## src/rtl/scope_window_accum_pkg.sv

```systemverilog
// Shared types and default sizing for the scope window accumulator.
package scope_pkg;

  // ACCUM collects samples; HOLD presents a finished window result.
  typedef enum logic {ACCUM, HOLD} accum_state_e;

  localparam int DEFAULT_DATA_W = 8;
  localparam int DEFAULT_WINDOW = 4;

endpackage : scope_pkg

```

## src/rtl/scope_window_accum.sv

```systemverilog
// Window accumulator: gathers WINDOW adjusted samples (or fewer on flush)
// and presents sum, max and count until the consumer takes the result.
//
//   state | meaning
//   ------+------------------------------------------------------------
//   ACCUM | accepting samples, in_ready=1, accumulators update
//   HOLD  | result held on out_*, out_valid=1, waits for out_ready
module scope_window_accum
  import scope_pkg::*;
#(
  parameter int DATA_W = DEFAULT_DATA_W,
  parameter int WINDOW = DEFAULT_WINDOW,
  localparam int CNT_W = $clog2(WINDOW) + 1,
  localparam int SUM_W = DATA_W + $clog2(WINDOW)
) (
  input  logic              clk,
  input  logic              rst_n,
  input  logic              in_valid,
  output logic              in_ready,
  input  logic [DATA_W-1:0] in_data,
  input  logic              flush,
  output logic              out_valid,
  input  logic              out_ready,
  output logic [SUM_W-1:0]  out_sum,
  output logic [DATA_W-1:0] out_max,
  output logic [CNT_W-1:0]  out_count
);

  if (WINDOW < 2 || WINDOW > 16 || (WINDOW & (WINDOW - 1)) != 0) begin : g_bad_window
    $error("scope_window_accum: WINDOW must be a power of two in 2..16");
  end

  accum_state_e      state_q, state_d;
  logic [SUM_W-1:0]  acc_sum_q, acc_sum_d;
  logic [DATA_W-1:0] acc_max_q, acc_max_d;
  logic [CNT_W-1:0]  cnt_q, cnt_d;
  logic [SUM_W-1:0]  out_sum_q, out_sum_d;
  logic [DATA_W-1:0] out_max_q, out_max_d;
  logic [CNT_W-1:0]  out_count_q, out_count_d;

  logic              accept;
  logic              close_win;
  logic [SUM_W-1:0]  sum_upd;
  logic [DATA_W-1:0] max_upd;
  logic [CNT_W-1:0]  cnt_upd;

  // Handshake flags come straight from the state register.
  assign in_ready  = (state_q == ACCUM);
  assign out_valid = (state_q == HOLD);
  assign out_sum   = out_sum_q;
  assign out_max   = out_max_q;
  assign out_count = out_count_q;

  // Next-state: fold in any same-cycle sample, then decide whether the window closes.
  always_comb begin
    accept    = in_valid && (state_q == ACCUM);
    sum_upd   = accept ? (acc_sum_q + SUM_W'(in_data)) : acc_sum_q;
    max_upd   = (accept && (in_data > acc_max_q)) ? in_data : acc_max_q;
    cnt_upd   = accept ? (cnt_q + CNT_W'(1)) : cnt_q;
    // cnt_upd is nonzero exactly when the window holds data or gains a sample now,
    // so an empty flush never produces a result.
    close_win = (state_q == ACCUM) &&
                ((accept && (cnt_upd == CNT_W'(WINDOW))) ||
                 (flush && (cnt_upd != '0)));

    state_d     = state_q;
    acc_sum_d   = acc_sum_q;
    acc_max_d   = acc_max_q;
    cnt_d       = cnt_q;
    out_sum_d   = out_sum_q;
    out_max_d   = out_max_q;
    out_count_d = out_count_q;

    case (state_q)
      ACCUM: begin
        if (close_win) begin
          state_d     = HOLD;
          out_sum_d   = sum_upd;
          out_max_d   = max_upd;
          out_count_d = cnt_upd;
          acc_sum_d   = '0;
          acc_max_d   = '0;
          cnt_d       = '0;
        end else begin
          acc_sum_d = sum_upd;
          acc_max_d = max_upd;
          cnt_d     = cnt_upd;
        end
      end
      HOLD: begin
        // out_* keep their values after the handshake; only out_valid drops.
        if (out_ready) state_d = ACCUM;
      end
      default: state_d = ACCUM;
    endcase
  end

  // State, accumulator and result registers; reset discards any partial window.
  always_ff @(posedge clk or negedge rst_n) begin
    if (!rst_n) begin
      state_q     <= ACCUM;
      acc_sum_q   <= '0;
      acc_max_q   <= '0;
      cnt_q       <= '0;
      out_sum_q   <= '0;
      out_max_q   <= '0;
      out_count_q <= '0;
    end else begin
      state_q     <= state_d;
      acc_sum_q   <= acc_sum_d;
      acc_max_q   <= acc_max_d;
      cnt_q       <= cnt_d;
      out_sum_q   <= out_sum_d;
      out_max_q   <= out_max_d;
      out_count_q <= out_count_d;
    end
  end

endmodule : scope_window_accum

```

## config.mk

```make
export PLATFORM = ihp-sg13g2
export DESIGN_NAME = scope_window_accum
export DESIGN_NICKNAME = d
export VERILOG_FILES = /design/src/rtl/scope_window_accum_pkg.sv /design/src/rtl/scope_window_accum.sv
export SDC_FILE = /design/constraint.sdc
export NUM_CORES = 1
export LEC_CHECK = 0
export ABC_AREA = 0
export BUFFER_PORTS_ARGS = -buffer_cell sg13g2_buf_2
export CORE_MARGIN = 20
export CORE_UTILIZATION = 55
export DETAILED_ROUTE_END_ITERATION = 6
export PLACE_DENSITY_LB_ADDON = 0.3
export SLEW_MARGIN = 5
export SYNTH_ARGS = -nofsm -noshare
export SYNTH_HDL_FRONTEND = slang
export SYNTH_SLANG_ARGS = --single-unit
```

## constraint.sdc

```tcl
create_clock -name clk -period 3.57 [get_ports clk]
set_input_delay 0 -clock clk [delete_from_list [all_inputs] [get_ports clk]]
set_output_delay 0 -clock clk [all_outputs]
set_load 0.1 [all_outputs]
```

Word-level counts from Yosys, hierarchy flattened
Index checks and enable logic that the tools add are counted.
Widths: inputs -> output; s select.
{ "classes": {"reduce_logical": 8, "bitwise": 1, "magnitude_cmp": 1, "n_eq_ne": 1, "addsub": 2, "n_mux": 9} }
{ "ops": {"columns": ["cell", "count"], "rows": [
  ["$mux 10", 2],
  ["$mux 8", 2],
  ["$add 10x8->10", 1],
  ["$gt 8x8->1", 1],
  ["$mux 3", 2],
  ["$logic_and 1x1->1", 5],
  ["$add 3x1->3 const B", 1],
  ["$eq 3x3->1 const B", 1],
  ["$reduce_bool 3->1", 1],
  ["$mux 1", 2],
  ["$pmux 1 s2", 1],
  ["$reduce_and 2->1", 1],
  ["$logic_or 1x1->1", 1],
  ["$not 1->1", 1]
]} }
{ "totals": {"word_cells": 29, "reg_bits": 43, "output_inout_bits": 23} }

Longest topological paths before layout
Gate-level depths: netlist of run 1.
{ "depth": {"ltp_word": 9, "depth_mapped": 10, "ltp_nobuf": 8} }

Least setup slack after synthesis of run 1
No wires, ideal clock.
{ "synth_path": {"path_type": "register to register", "start": "register state_q, in the netlist out_valid", "end": "register out_max_q[0], in the netlist out_max[0]", "path_stages_with_launch": 7, "required_ps": 3444, "arrival_time_ps": 1877, "path_buffers": 1, "slack_ps": 1567, "setup_time_ps": 126, "cell_sequence": "dfrbpq_1 buf_1 inv_1 nand2_1 nor4_2 mux2_1 mux2_1"} }
{ "synth_between": {"elab_chain_cells": 8} }
{ "synth_rtl": {"columns": ["element", "line_no", "text"], "rows": [
  ["from (decl)", "scope_window_accum.sv:33", "accum_state_e state_q, state_d;"],
  ["from (signal assigned)", "scope_window_accum.sv:109", "state_q <= state_d;"],
  ["$not 1->1 *", null, null],
  ["named net in_ready", "scope_window_accum.sv:19", "output logic in_ready,"],
  ["$logic_and 1x1->1", "scope_window_accum.sv:56", "accept = in_valid && (state_q == ACCUM);"],
  ["$mux 3", "scope_window_accum.sv:59", "cnt_upd = accept ? (cnt_q + CNT_W'(1)) : cnt_q;"],
  ["$eq 3x3->1 or $reduce_bool 3->1 (tied branches)", "scope_window_accum.sv:63, scope_window_accum.sv:64", null],
  ["$logic_and 1x1->1, on equally long branches", "scope_window_accum.sv:63, scope_window_accum.sv:64", null],
  ["$logic_or 1x1->1", "scope_window_accum.sv:63", "((accept && (cnt_upd == CNT_W'(WINDOW))) ||"],
  ["$logic_and 1x1->1", "scope_window_accum.sv:62", "close_win = (state_q == ACCUM) &&"],
  ["$reduce_and 2->1 (no line)", null, null],
  ["to (signal assigned)", "scope_window_accum.sv:114", "out_max_q <= out_max_d;"],
  ["to (decl)", "scope_window_accum.sv:38", "logic [DATA_W-1:0] out_max_q, out_max_d;"]
]} }
Mark *: on every way through the listed nets, which the timed path passes. The rest lies on a longest branch.
A chain may end at the register's enable or synchronous reset.

Final worst setup path of run 1
{ "layout_path": {"start": "register acc_max_q[6]", "end": "register acc_max_q[2]"} }
{ "layout_between": {"elab_chain_cells": 4} }
{ "layout_rtl": {"columns": ["element", "line_no", "text"], "rows": [
  ["from (decl)", "scope_window_accum.sv:35", "logic [DATA_W-1:0] acc_max_q, acc_max_d;"],
  ["from (signal assigned)", "scope_window_accum.sv:111", "acc_max_q <= acc_max_d;"],
  ["$gt 8x8->1", "scope_window_accum.sv:58", "max_upd = (accept && (in_data > acc_max_q)) ? in_data : acc_max_q;"],
  ["$logic_and 1x1->1", "scope_window_accum.sv:58", null],
  ["$mux 8", "scope_window_accum.sv:58", null],
  ["$mux 8", "scope_window_accum.sv:76", "if (close_win) begin"]
]} }
No other way between the ends.

==> impl_metrics.csv, run 1 <==
group,metric,value,unit
critical_path,critPathKind,"reg -> reg",
layout,syn_to_final_growth,11.98,%
power_and_ir_drop,sequentialPowerShare,46.8,%
route,drt_iter0_markers,87,
global_routing,grt_pass1_wl,13500,um
layout,layout_common_cells,"o21ai_1, nand2_1, dfrbpq_1",
synthesis,syn_avg_cell_area,15.45,um2
critical_path,arrival,1.74,ns
sta,post-route-period-util,46.45,%
layout,nets,366,
synthesis,ys_types,30,
critical_path,cp_common_cell,"a221oi_1",
sta,max_slew_margin,85.24,%
route,vias_per_cell,6.163,
sta,hold_violations,0,
critical_path,crit_required,3.65,ns
synthesis,syn-num-nets,309,
sta,report.final.slew_viol_count,0,
min_path,hold_path.class,"in -> reg",
cts,cts_tree,"built",
global_routing,grt_max_degree,9,
sta,drv_fanout,0,
sta,period_needed,1.658,ns
power_and_ir_drop,power_frac_clock,9.2,%
layout,drive_gt1_share,14.33,%
cts,post_cts_resize_count,0,
sta,fin_tns_setup,0,ns
critical_path,cp_max_fo,7,
critical_path,start_kind,"flip-flop",
sta,whs,0.01376,ns
power_and_ir_drop,cellPowerDensity,436.8,nW/um2
route,drt-wirelength-per-cell,23.47,um
global_routing,grt_overflow,0,
sta,rsz0062_at_grt,"no",
critical_path,cp_cell_sequence,"nand2b_1 -> a221oi_1 -> or3_1 -> a221oi_1 -> or4_1 -> nand3b_1 -> o21ai_1",
synthesis,synth_seq_area_share,46.07,%
floorplanning,start_util,57.97,%
floorplanning,io_pins,36,
floorplanning,die-area,17210,um2
run_status,outcome,"complete, no violations",
placed_design,postPlaceCellArea,4913,um2
placed_design,hpwl,6531,um
synthesis,syn_inst,296,
cts,post-cts-setup-buffers,0,
power_and_ir_drop,internal-power,0.001324,W
cts,cts_sinks,43,
cts,path_clk_slew,0.05,ns
sta,worst_pin_slew,0.3701,ns
cts,cts_root_buffer,"buf_4",
cts,holdBufCountCts,3,
layout,layout_commonest_cell,"o21ai_1",
cts,clock_latency,0.23,ns
sta,skew,0.006241,ns
placed_design,dp_cells,339,
min_path,min_from,"in_data[0]",
global_routing,grt_pass1_vias,2190,
route,routed_wl,8355,um
critical_path,crit_buf_inv,0,
sta,setup_viol,0,
cts,h-tree-depth,3,
power_and_ir_drop,pwr-share-comb,44.1,%
cts,cts_made_buffers,9,
critical_path,critPathCaptureType,"flip-flop",
synthesis,yosys_warnings,1,
floorplanning,rows,23,
power_and_ir_drop,finalPower,0.002237,W
route,first_pass_iters,4,
sta,fmax,603.0,MHz
critical_path,startpoint,"acc_max_q[6]$_DFFE_PN0N_",
route,ant_nets,0,
floorplanning,core,7887,um2
layout,finalNonFillerCells,356,
synthesis,netlist_area,4572,um2
cts,cts_buffer_depth,2,
route,metal2Wirelength,4290,um
placed_design,place_congestion,0.4878,
critical_path,reg2reg_from,"acc_max_q[6]$_DFFE_PN0N_",
power_and_ir_drop,power.switching,0.0009123,W
layout,antenna-diode-count,0,
floorplanning,tap_cells,0,
power_and_ir_drop,p_leak,194.5,nW
power_and_ir_drop,peakVddDrop,3.789,mV
route,wl_metal4,208,um
job,cap_violations,0,
critical_path,cp_top_family,"simple AND/OR/NAND/NOR gates",
floorplanning,chipWidth,131.2,um
critical_path,slowest_delay,0.35,ns
synthesis,synth_seq_cells,43,
placed_design,portBuffers,35,
critical_path,cp_slowest_cell,"nand3b_1",
route,dr_wl_metal3,3857,um
route,vias,2194,
floorplanning,fp.dieH,131.2,um
global_routing,antenna_found_initial,0,
power_and_ir_drop,swShare,40.79,%
layout,fin_area,5120,um2
global_routing,grtUsageTotal,6.882,%
route,drc,0,
worst register-to-register path, stage delays in order, from the launching register on:
cell and delay [ns]:
dfrbpq_1 0.23, nand2b_1 0.09, a221oi_1 0.14, or3_1 0.13, a221oi_1 0.11, or4_1 0.26
nand3b_1 0.35, o21ai_1 0.20
state kept, by name, indices dropped and copies added (netlist names):
register,count
out_max,8
out_count,3
cnt_q,3
out_sum,10
acc_max_q,8
out_valid,1
acc_sum_q,10
worst paths after layout:
check / cells past startpoint / endpoint / slack, ns
setup / recovery: 7 / acc_max_q[2]$_DFFE_PN0N_ / 1.91
hold / removal: 3 / acc_max_q[0]$_DFFE_PN0N_ / 0.01
setup reg to reg: 7 / acc_max_q[2]$_DFFE_PN0N_ / 1.91
hold reg to reg: 2 / out_sum[8]$_DFFE_PN0P_ / 0.28
max in group asynchronous: 5 / out_sum[3]$_DFFE_PN0P_ / 2.56
min in group asynchronous: 2 / cnt_q[1]$_DFFE_PN0N_ / 0.33
per-layer routing:
metal / part of all wire, % / vias to the layer above / global-route usage [%]
Metal1: - / 1161 / -
Metal2: 51 / 999 / 16.82
Metal3: 46 / 34 / 11.27
Metal4: 2.5 / 0 / 0.1356
Metal5: 0 / - / 0
power by group through the flow:
stage	Clock (W)	Sequential [W]	Combinational (W)
floorplan	0	0.00135	0.000466
global placement	0	0.00105	0.000971
detailed placement	0	0.00106	0.000981
CTS	0.000212	0.00105	0.000989
global route	0.000230	0.00106	0.00106
finish	0.000205	0.00105	0.000986
layout make-up:
cell class / count / area [um2]
Fill cell: 417 / 2767
Multi-Input combinational cell: 223 / 2248
Sequential cell: 43 / 2107
Timing Repair Buffer: 57 / 504.4
Clock buffer: 9 / 130.6
Inverter: 19 / 103.4
Clock inverter: 5 / 27.22
synthesized netlist by cell type, drive strengths merged:
cell type,count,share of area (%)
xor2,7,2.2
nand4,3,0.71
inv,19,2.3
nor3,5,0.99
dfrbpq,43,46
and3,3,0.83
nor4,2,0.95
nand3b,1,0.28
o21ai,50,9.9
or2,1,0.20
or4,1,0.32
mux2,14,5.6
a21o,2,0.56
nand2,51,8.3
a22oi,2,0.47
xnor2,12,3.8
a21oi,17,3.5
a221oi,6,1.9
and2,3,0.60
nand2b,10,2.0
nand3,10,2.0
buf,11,2.5
nor2b,5,0.99
nor2,17,2.9
or3,1,0.28
logic make-up after synthesis:
| group | share of synthesized area (%) |
|---|---|
| simple gates | 21.23 |
| compound gates | 16.35 |
| flops | 46.07 |
| buf+inv | 4.762 |
| xor+xnor | 6.032 |
| mux | 5.556 |
per-stage QoR:
step,setup WS [ns],util (%)
floorplan,1.567,-
global placement,1.943,62.30
detailed placement,1.918,62.30
CTS,1.903,64.92
global route,1.725,64.92
finish,1.912,64.92
Power figures use the tool's default switching activity.
==> run 2: changes to the inputs <==
Settings changed: CORE_UTILIZATION 55 to 52.
Clock period 3.57 ns to 1.5 ns, I/O delays scaled along.
==> run 2 against run 1 <==
  * The flow now finishes with violations (setup timing)
  * Clock power grew 140%
  * Final cell count grew 4.2%
  * Register-to-register slack lost 1.9 ns
  * Global-route usage is essentially flat
  * Die area grew 4.0%
  * Critical endpoint is now acc_sum_q[9]$_DFFE_PN0N_
==> impl_metrics.csv, run 2 (synthesis results as in run 1) <==
group,metric,value,unit
run_status,outcome,"finished, violations left",
run_status,violations,"setup timing",
layout,antenna-diode-count,0,
route,drt-wirelength-per-cell,23.49,um
global_routing,grtUsageTotal,6.927,%
sta,max_slew_margin,88.56,%
placed_design,dp_cells,350,
critical_path,cp_cell_sequence,"nor2_2 -> nor4_2 -> o21ai_1 -> a221oi_1 -> buf_2 -> o21ai_1 -> a21oi_2 -> nand4_1 -> nand3_1",
critical_path,critPathCapture,"acc_sum_q[9]$_DFFE_PN0N_",
critical_path,crit_buf_inv,1,
critical_path,critPathCaptureType,"flip-flop",
sta,fmax,660.2,MHz
critical_path,start_kind,"flip-flop",
route,first_pass_iters,4,
sta,post-route-period-util,101.0,%
critical_path,ff2ff_path_depth,9,
cts,cts_tree,"built",
sta,period_needed,1.515,ns
placed_design,portBuffers,35,
route,vias_per_cell,6.092,
route,drc,0,
global_routing,grt_pass1_wl,13740,um
floorplanning,chipWidth,133.8,um
route,drt_iter0_markers,91,
floorplanning,core,8491,um2
cts,h-tree-depth,3,
layout,nets,381,
job,cap_violations,0,
cts,clock_latency,0.24,ns
floorplanning,start_util,53.85,%
layout,layout_commonest_cell,"o21ai_1",
layout,finish.utilization,62.29,%
critical_path,cp_max_fo,7,
layout,layout_common_cells,"o21ai_1, nand2_1, buf_2",
cts,cts_root_buffer,"buf_4",
critical_path,cp_top_family,"compound AO/OA/AOI/OAI gates",
global_routing,grt_pass1_vias,2267,
min_path,hold_path.class,"in -> reg",
sta,setup_viol,3,
sta,hold_violations,0,
sta,whs,0.007410,ns
global_routing,grt_overflow,0,
layout,fin_area,5289,um2
floorplanning,rows,24,
critical_path,path_depth,9,
cts,cts_buffer_depth,2,
sta,skew,0.009462,ns
floorplanning,die-area,17890,um2
floorplanning,tap_cells,0,
sta,rsz0062_at_grt,"yes",
global_routing,grt_max_degree,9,
critical_path,slowest_delay,0.24,ns
route,vias,2260,
critical_path,crit_required,1.62,ns
placed_design,place_congestion,0.4705,
placed_design,postPlaceCellArea,5028,um2
floorplanning,io_pins,36,
route,routed_wl,8714,um
cts,path_clk_slew,0.05,ns
power_and_ir_drop,peakVddDrop,6.835,mV
placed_design,hpwl,6735,um
critical_path,r2r-end,"acc_sum_q[9]$_DFFE_PN0N_",
critical_path,startpoint,"acc_sum_q[2]$_DFFE_PN0N_",
critical_path,critPathKind,"reg -> reg",
power_and_ir_drop,cellPowerDensity,1032,nW/um2
critical_path,arrival,1.64,ns
layout,finalNonFillerCells,371,
placed_design,pre_cts_slack,-0.04403,ns
critical_path,cp_slowest_cell,"dfrbpq_2",
critical_path,r2r_setup_slack,-0.01,ns
global_routing,antenna_found_initial,0,
sta,drv_fanout,0,
layout,drive_gt1_share,18.60,%
cts,cts_made_buffers,9,
layout,syn_to_final_growth,15.67,%
floorplanning,fp.dieH,133.8,um
power_and_ir_drop,p_leak,225.3,nW
sta,worst_pin_slew,0.2868,ns
critical_path,reg2reg_from,"acc_sum_q[2]$_DFFE_PN0N_",
sta,report.final.slew_viol_count,0,
critical_path,cp_common_cell,"o21ai_1",
route,ant_nets,0,
cts,cts_sinks,43,
sta,fin_ws,-0.01480,ns
run 2: layout make-up:
cell class,instances,area [um2]
clock buffer,9,130.6
clock inverter,5,27.22
fill,461,3202
inverter,19,108.9
multi-input combinational,223,2253
sequential,43,2116
timing repair buffer,72,653.2
run 2: worst register-to-register path, delay by kind of cell, from the launching register on:
kind / cells / stage delay (ns)
compound gates: 4 / 0.54
simple gates: 4 / 0.48
flops: 1 / 0.24
buf+inv: 1 / 0.15
run 2: what timing repair did:
item | 4_1_cts | 5_1_grt
hold buffers | 3 | 0
endpoints found under the hold margin | 4 | 0
pin swaps | 1 | 7
resized for setup | 4 | 4
endpoints found under the setup margin | 9 | 17
setup buffers | 1 | 3
run 2: layer usage:
| metal | vias up | part of all wire, % | wire length [um] | global-route usage [%] |
|---|---|---|---|---|
| Metal1 | 1191 | - | - | - |
| Metal5 | - | 0 | 0 | 0 |
| Metal3 | 47 | 46 | 4000 | 11.08 |
| Metal4 | 0 | 2.7 | 231 | 0.02676 |
| Metal2 | 1022 | 51 | 4482 | 17.39 |
run 2: power by group:
| part | total, W | switching [W] | internal, W |
|---|---|---|---|
| clock network | 0.000496 | 0.000265 | 0.000230 |
| registers | 0.00247 | 0.000240 | 0.00223 |
| logic | 0.00250 | 0.00170 | 0.000791 |
run 2: stage by stage:
stage	power, W	setup TNS (ns)
2_1_floorplan	0.004332	0
6_report	0.005460	-0.02731
4_1_cts	0.005459	0
5_1_grt	0.005752	-0.4606
3_5_place_dp	0.004938	-0.09357
3_3_place_gp	0.004887	-0.01787
run 2: how the worst min path moves through the flow:
stage | to | from | cells past startpoint
after floorplan | cnt_q[1]$_DFFE_PN0N_ | flush | 1
after global placement | out_valid$_DFF_PN0_ | out_ready | 2
after detailed placement | out_valid$_DFF_PN0_ | out_ready | 2
after CTS | acc_max_q[4]$_DFFE_PN0N_ | in_data[4] | 3
after global routing | acc_max_q[4]$_DFFE_PN0N_ | in_data[4] | 3
final | acc_max_q[4]$_DFFE_PN0N_ | in_data[4] | 3
==> run 3: changes to the inputs <==
Settings changed: PLACE_DENSITY set to 0.77, PLACE_DENSITY_LB_ADDON 0.3 to not set.
==> run 3 against run 2 <==
  * Critical endpoint is now out_sum[7]$_DFFE_PN0P_
  * Final cell count increased by 1.3%
  * Clock skew decreased by 0.0035 ns
  * Worst setup slack gained 0.11 ns
  * Routed wire length shrank 1.3%
  * Total power grew 0.18%
  * Global-route usage is 0.052 points higher
  * Via count increased by 0.31%
  * Register-to-register slack better by 0.12 ns
  * Sequential share of layout area fell by 0.44 points
  * Non-clock buffer count rose by 5
  * Worst hold slack gained 0.028 ns
  * The flow now finishes without violations
  * Combinational power hardly changed
==> impl_metrics.csv, run 3 (synthesis results as in run 1) <==
group,metric,value,unit
floorplanning,die-area,17890,um2
critical_path,slowest_delay,0.35,ns
route,vias,2267,
critical_path,crit_required,1.61,ns
power_and_ir_drop,sequentialPowerShare,44.8,%
global_routing,grtUsageTotal,6.979,%
critical_path,r2r-end,"out_sum[7]$_DFFE_PN0P_",
route,drt_iter0_markers,158,
floorplanning,chipWidth,133.8,um
cts,path_clk_slew,0.04,ns
cts,cts_buffer_depth,2,
cts,clock_latency,0.23,ns
critical_path,critPathCaptureType,"flip-flop",
placed_design,hpwl,6773,um
power_and_ir_drop,pwr-share-comb,46.2,%
route,vias_per_cell,6.029,
layout,nets,386,
global_routing,grt_max_degree,9,
critical_path,start_kind,"input port",
floorplanning,tap_cells,0,
sta,fin_ws,0.09747,ns
layout,syn_to_final_growth,16.87,%
layout,layout_commonest_cell,"o21ai_1",
layout,finalNonFillerCells,376,
floorplanning,io_pins,36,
global_routing,grt_overflow,0,
layout,fin_area,5343,um2
sta,whs,0.03537,ns
sta,period_needed,1.403,ns
route,ant_nets,0,
run_status,outcome,"complete, no violations",
power_and_ir_drop,finalPower,0.005469,W
critical_path,critPathKind,"in -> reg",
placed_design,dp_cells,355,
critical_path,arrival,1.51,ns
critical_path,cp_slowest_cell,"dlygate4sd3_1",
power_and_ir_drop,power.switching,0.002207,W
floorplanning,core,8491,um2
route,routed_wl,8605,um
critical_path,r2r_setup_slack,0.11,ns
min_path,worstHoldEndpoint,"acc_max_q[1]$_DFFE_PN0N_",
job,cap_violations,0,
sta,drv_fanout,0,
min_path,min_from,"in_data[1]",
route,drc,0,
cts,h-tree-depth,3,
global_routing,grt_pass1_vias,2362,
power_and_ir_drop,p_leak,222.4,nW
cts,cts_sinks,43,
power_and_ir_drop,internal-power,0.003262,W
layout,multi_input_area,2257,um2
global_routing,grt_pass1_wl,13990,um
layout,drive_gt1_share,18.35,%
sta,setup_viol,0,
sta,max_slew_margin,87.50,%
layout,n_fill_cell,465,
placed_design,place_congestion,0.4663,
critical_path,reg2reg_from,"acc_sum_q[3]$_DFFE_PN0N_",
placed_design,postPlaceCellArea,5060,um2
critical_path,ff2ff_path_depth,9,
cts,cts_root_buffer,"buf_4",
floorplanning,fp.dieH,133.8,um
floorplanning,rows,24,
sta,fmax,713.0,MHz
min_path,holdPathStages,3,
route,first_pass_iters,4,
min_path,hold_path.class,"in -> reg",
placed_design,pre_cts_slack,0.05227,ns
power_and_ir_drop,cellPowerDensity,1024,nW/um2
sta,skew,0.005981,ns
floorplanning,start_util,53.85,%
power_and_ir_drop,swShare,40.36,%
sta,hold_violations,0,
critical_path,cp_max_fo,7,
sta,post-route-period-util,93.50,%
route,drt-wirelength-per-cell,22.89,um
sta,worst_pin_slew,0.3133,ns
cts,cts_made_buffers,9,
sta,report.final.slew_viol_count,0,
layout,regArea,2114,um2
power_and_ir_drop,power_frac_clock,9.0,%
layout,layout_common_cells,"o21ai_1, nand2_1, buf_2",
power_and_ir_drop,peakVddDrop,9.854,mV
cts,cts_tree,"built",
layout,antenna-diode-count,0,
global_routing,antenna_found_initial,0,
critical_path,cp_cell_sequence,"dlygate4sd3_1 -> buf_2 -> a22oi_1 -> nor4_2 -> nor2_1 -> a221oi_1 -> buf_2 -> xor2_1 -> nand2_2 -> xor2_1 -> o21ai_1",
placed_design,portBuffers,35,
-- run 3: worst max-delay path by stage --
stage                              to                startpoint  cells after the start  slack (ns)
6_report       out_sum[7]$_DFFE_PN0P_                in_data[0]                     11         0.1
5_1_grt        out_max[6]$_DFFE_PN0P_  acc_max_q[5]$_DFFE_PN0N_                      8     -0.0005
4_1_cts        out_sum[7]$_DFFE_PN0P_  acc_sum_q[3]$_DFFE_PN0N_                      9        0.04
3_5_place_dp   out_sum[7]$_DFFE_PN0P_  acc_sum_q[3]$_DFFE_PN0N_                      9        0.05
3_3_place_gp   out_max[6]$_DFFE_PN0P_  acc_max_q[5]$_DFFE_PN0N_                      8        0.08
2_1_floorplan  out_max[0]$_DFFE_PN0P_       out_valid$_DFF_PN0_                      8        0.02
-- run 3: repair_timing --
item,in CTS,in global routing
setup buffers,0,2
hold endpoints to repair,6,0
hold buffers,5,0
endpoints found under the setup margin,0,21
resized for setup,0,11
-- run 3: cell type report --
cell class | count | area share [%]
clock buffers | 9 | 2.445
repair buffers | 77 | 13.21
flip-flops and latches | 43 | 39.56
clock inverters | 5 | 0.5093
inverters | 19 | 2.037
multi-input cells | 223 | 42.24
-- run 3: worst max-delay path: cells and delay by family --
family	cells	cell delay [ns]
buffers and inverters	3	0.60
AND/OR/NAND/NOR	3	0.34
AO/OA/AOI/OAI	3	0.32
XOR/XNOR	2	0.25
-- run 3: metal layers --
layer | GRT usage [%] | part of all wire, % | routed length [um] | vias up
Metal1 | - | - | - | 1207
Metal2 | 17.39 | 51 | 4418 | 1006
Metal3 | 11.24 | 45 | 3872 | 54
Metal4 | 0.05352 | 3.7 | 315 | 0
Metal5 | 0 | 0 | 0 | -
-- run 3: power groups by stage --
stage,registers [W],clock network [W],logic [W]
final,0.00245,0.000493,0.00253
after global placement,0.00245,0,0.00245
after CTS,0.00244,0.000507,0.00251
after global routing,0.00249,0.000550,0.00273
after floorplan,0.00321,0,0.00112
after detailed placement,0.00247,0,0.00249
-- run 3: through the flow --
step,util (%),TNS [ns]
global placement,59.59,0
floorplan,-,0
global route,62.93,-0.0005465
CTS,62.41,0
detailed placement,59.59,0
finish,62.93,0
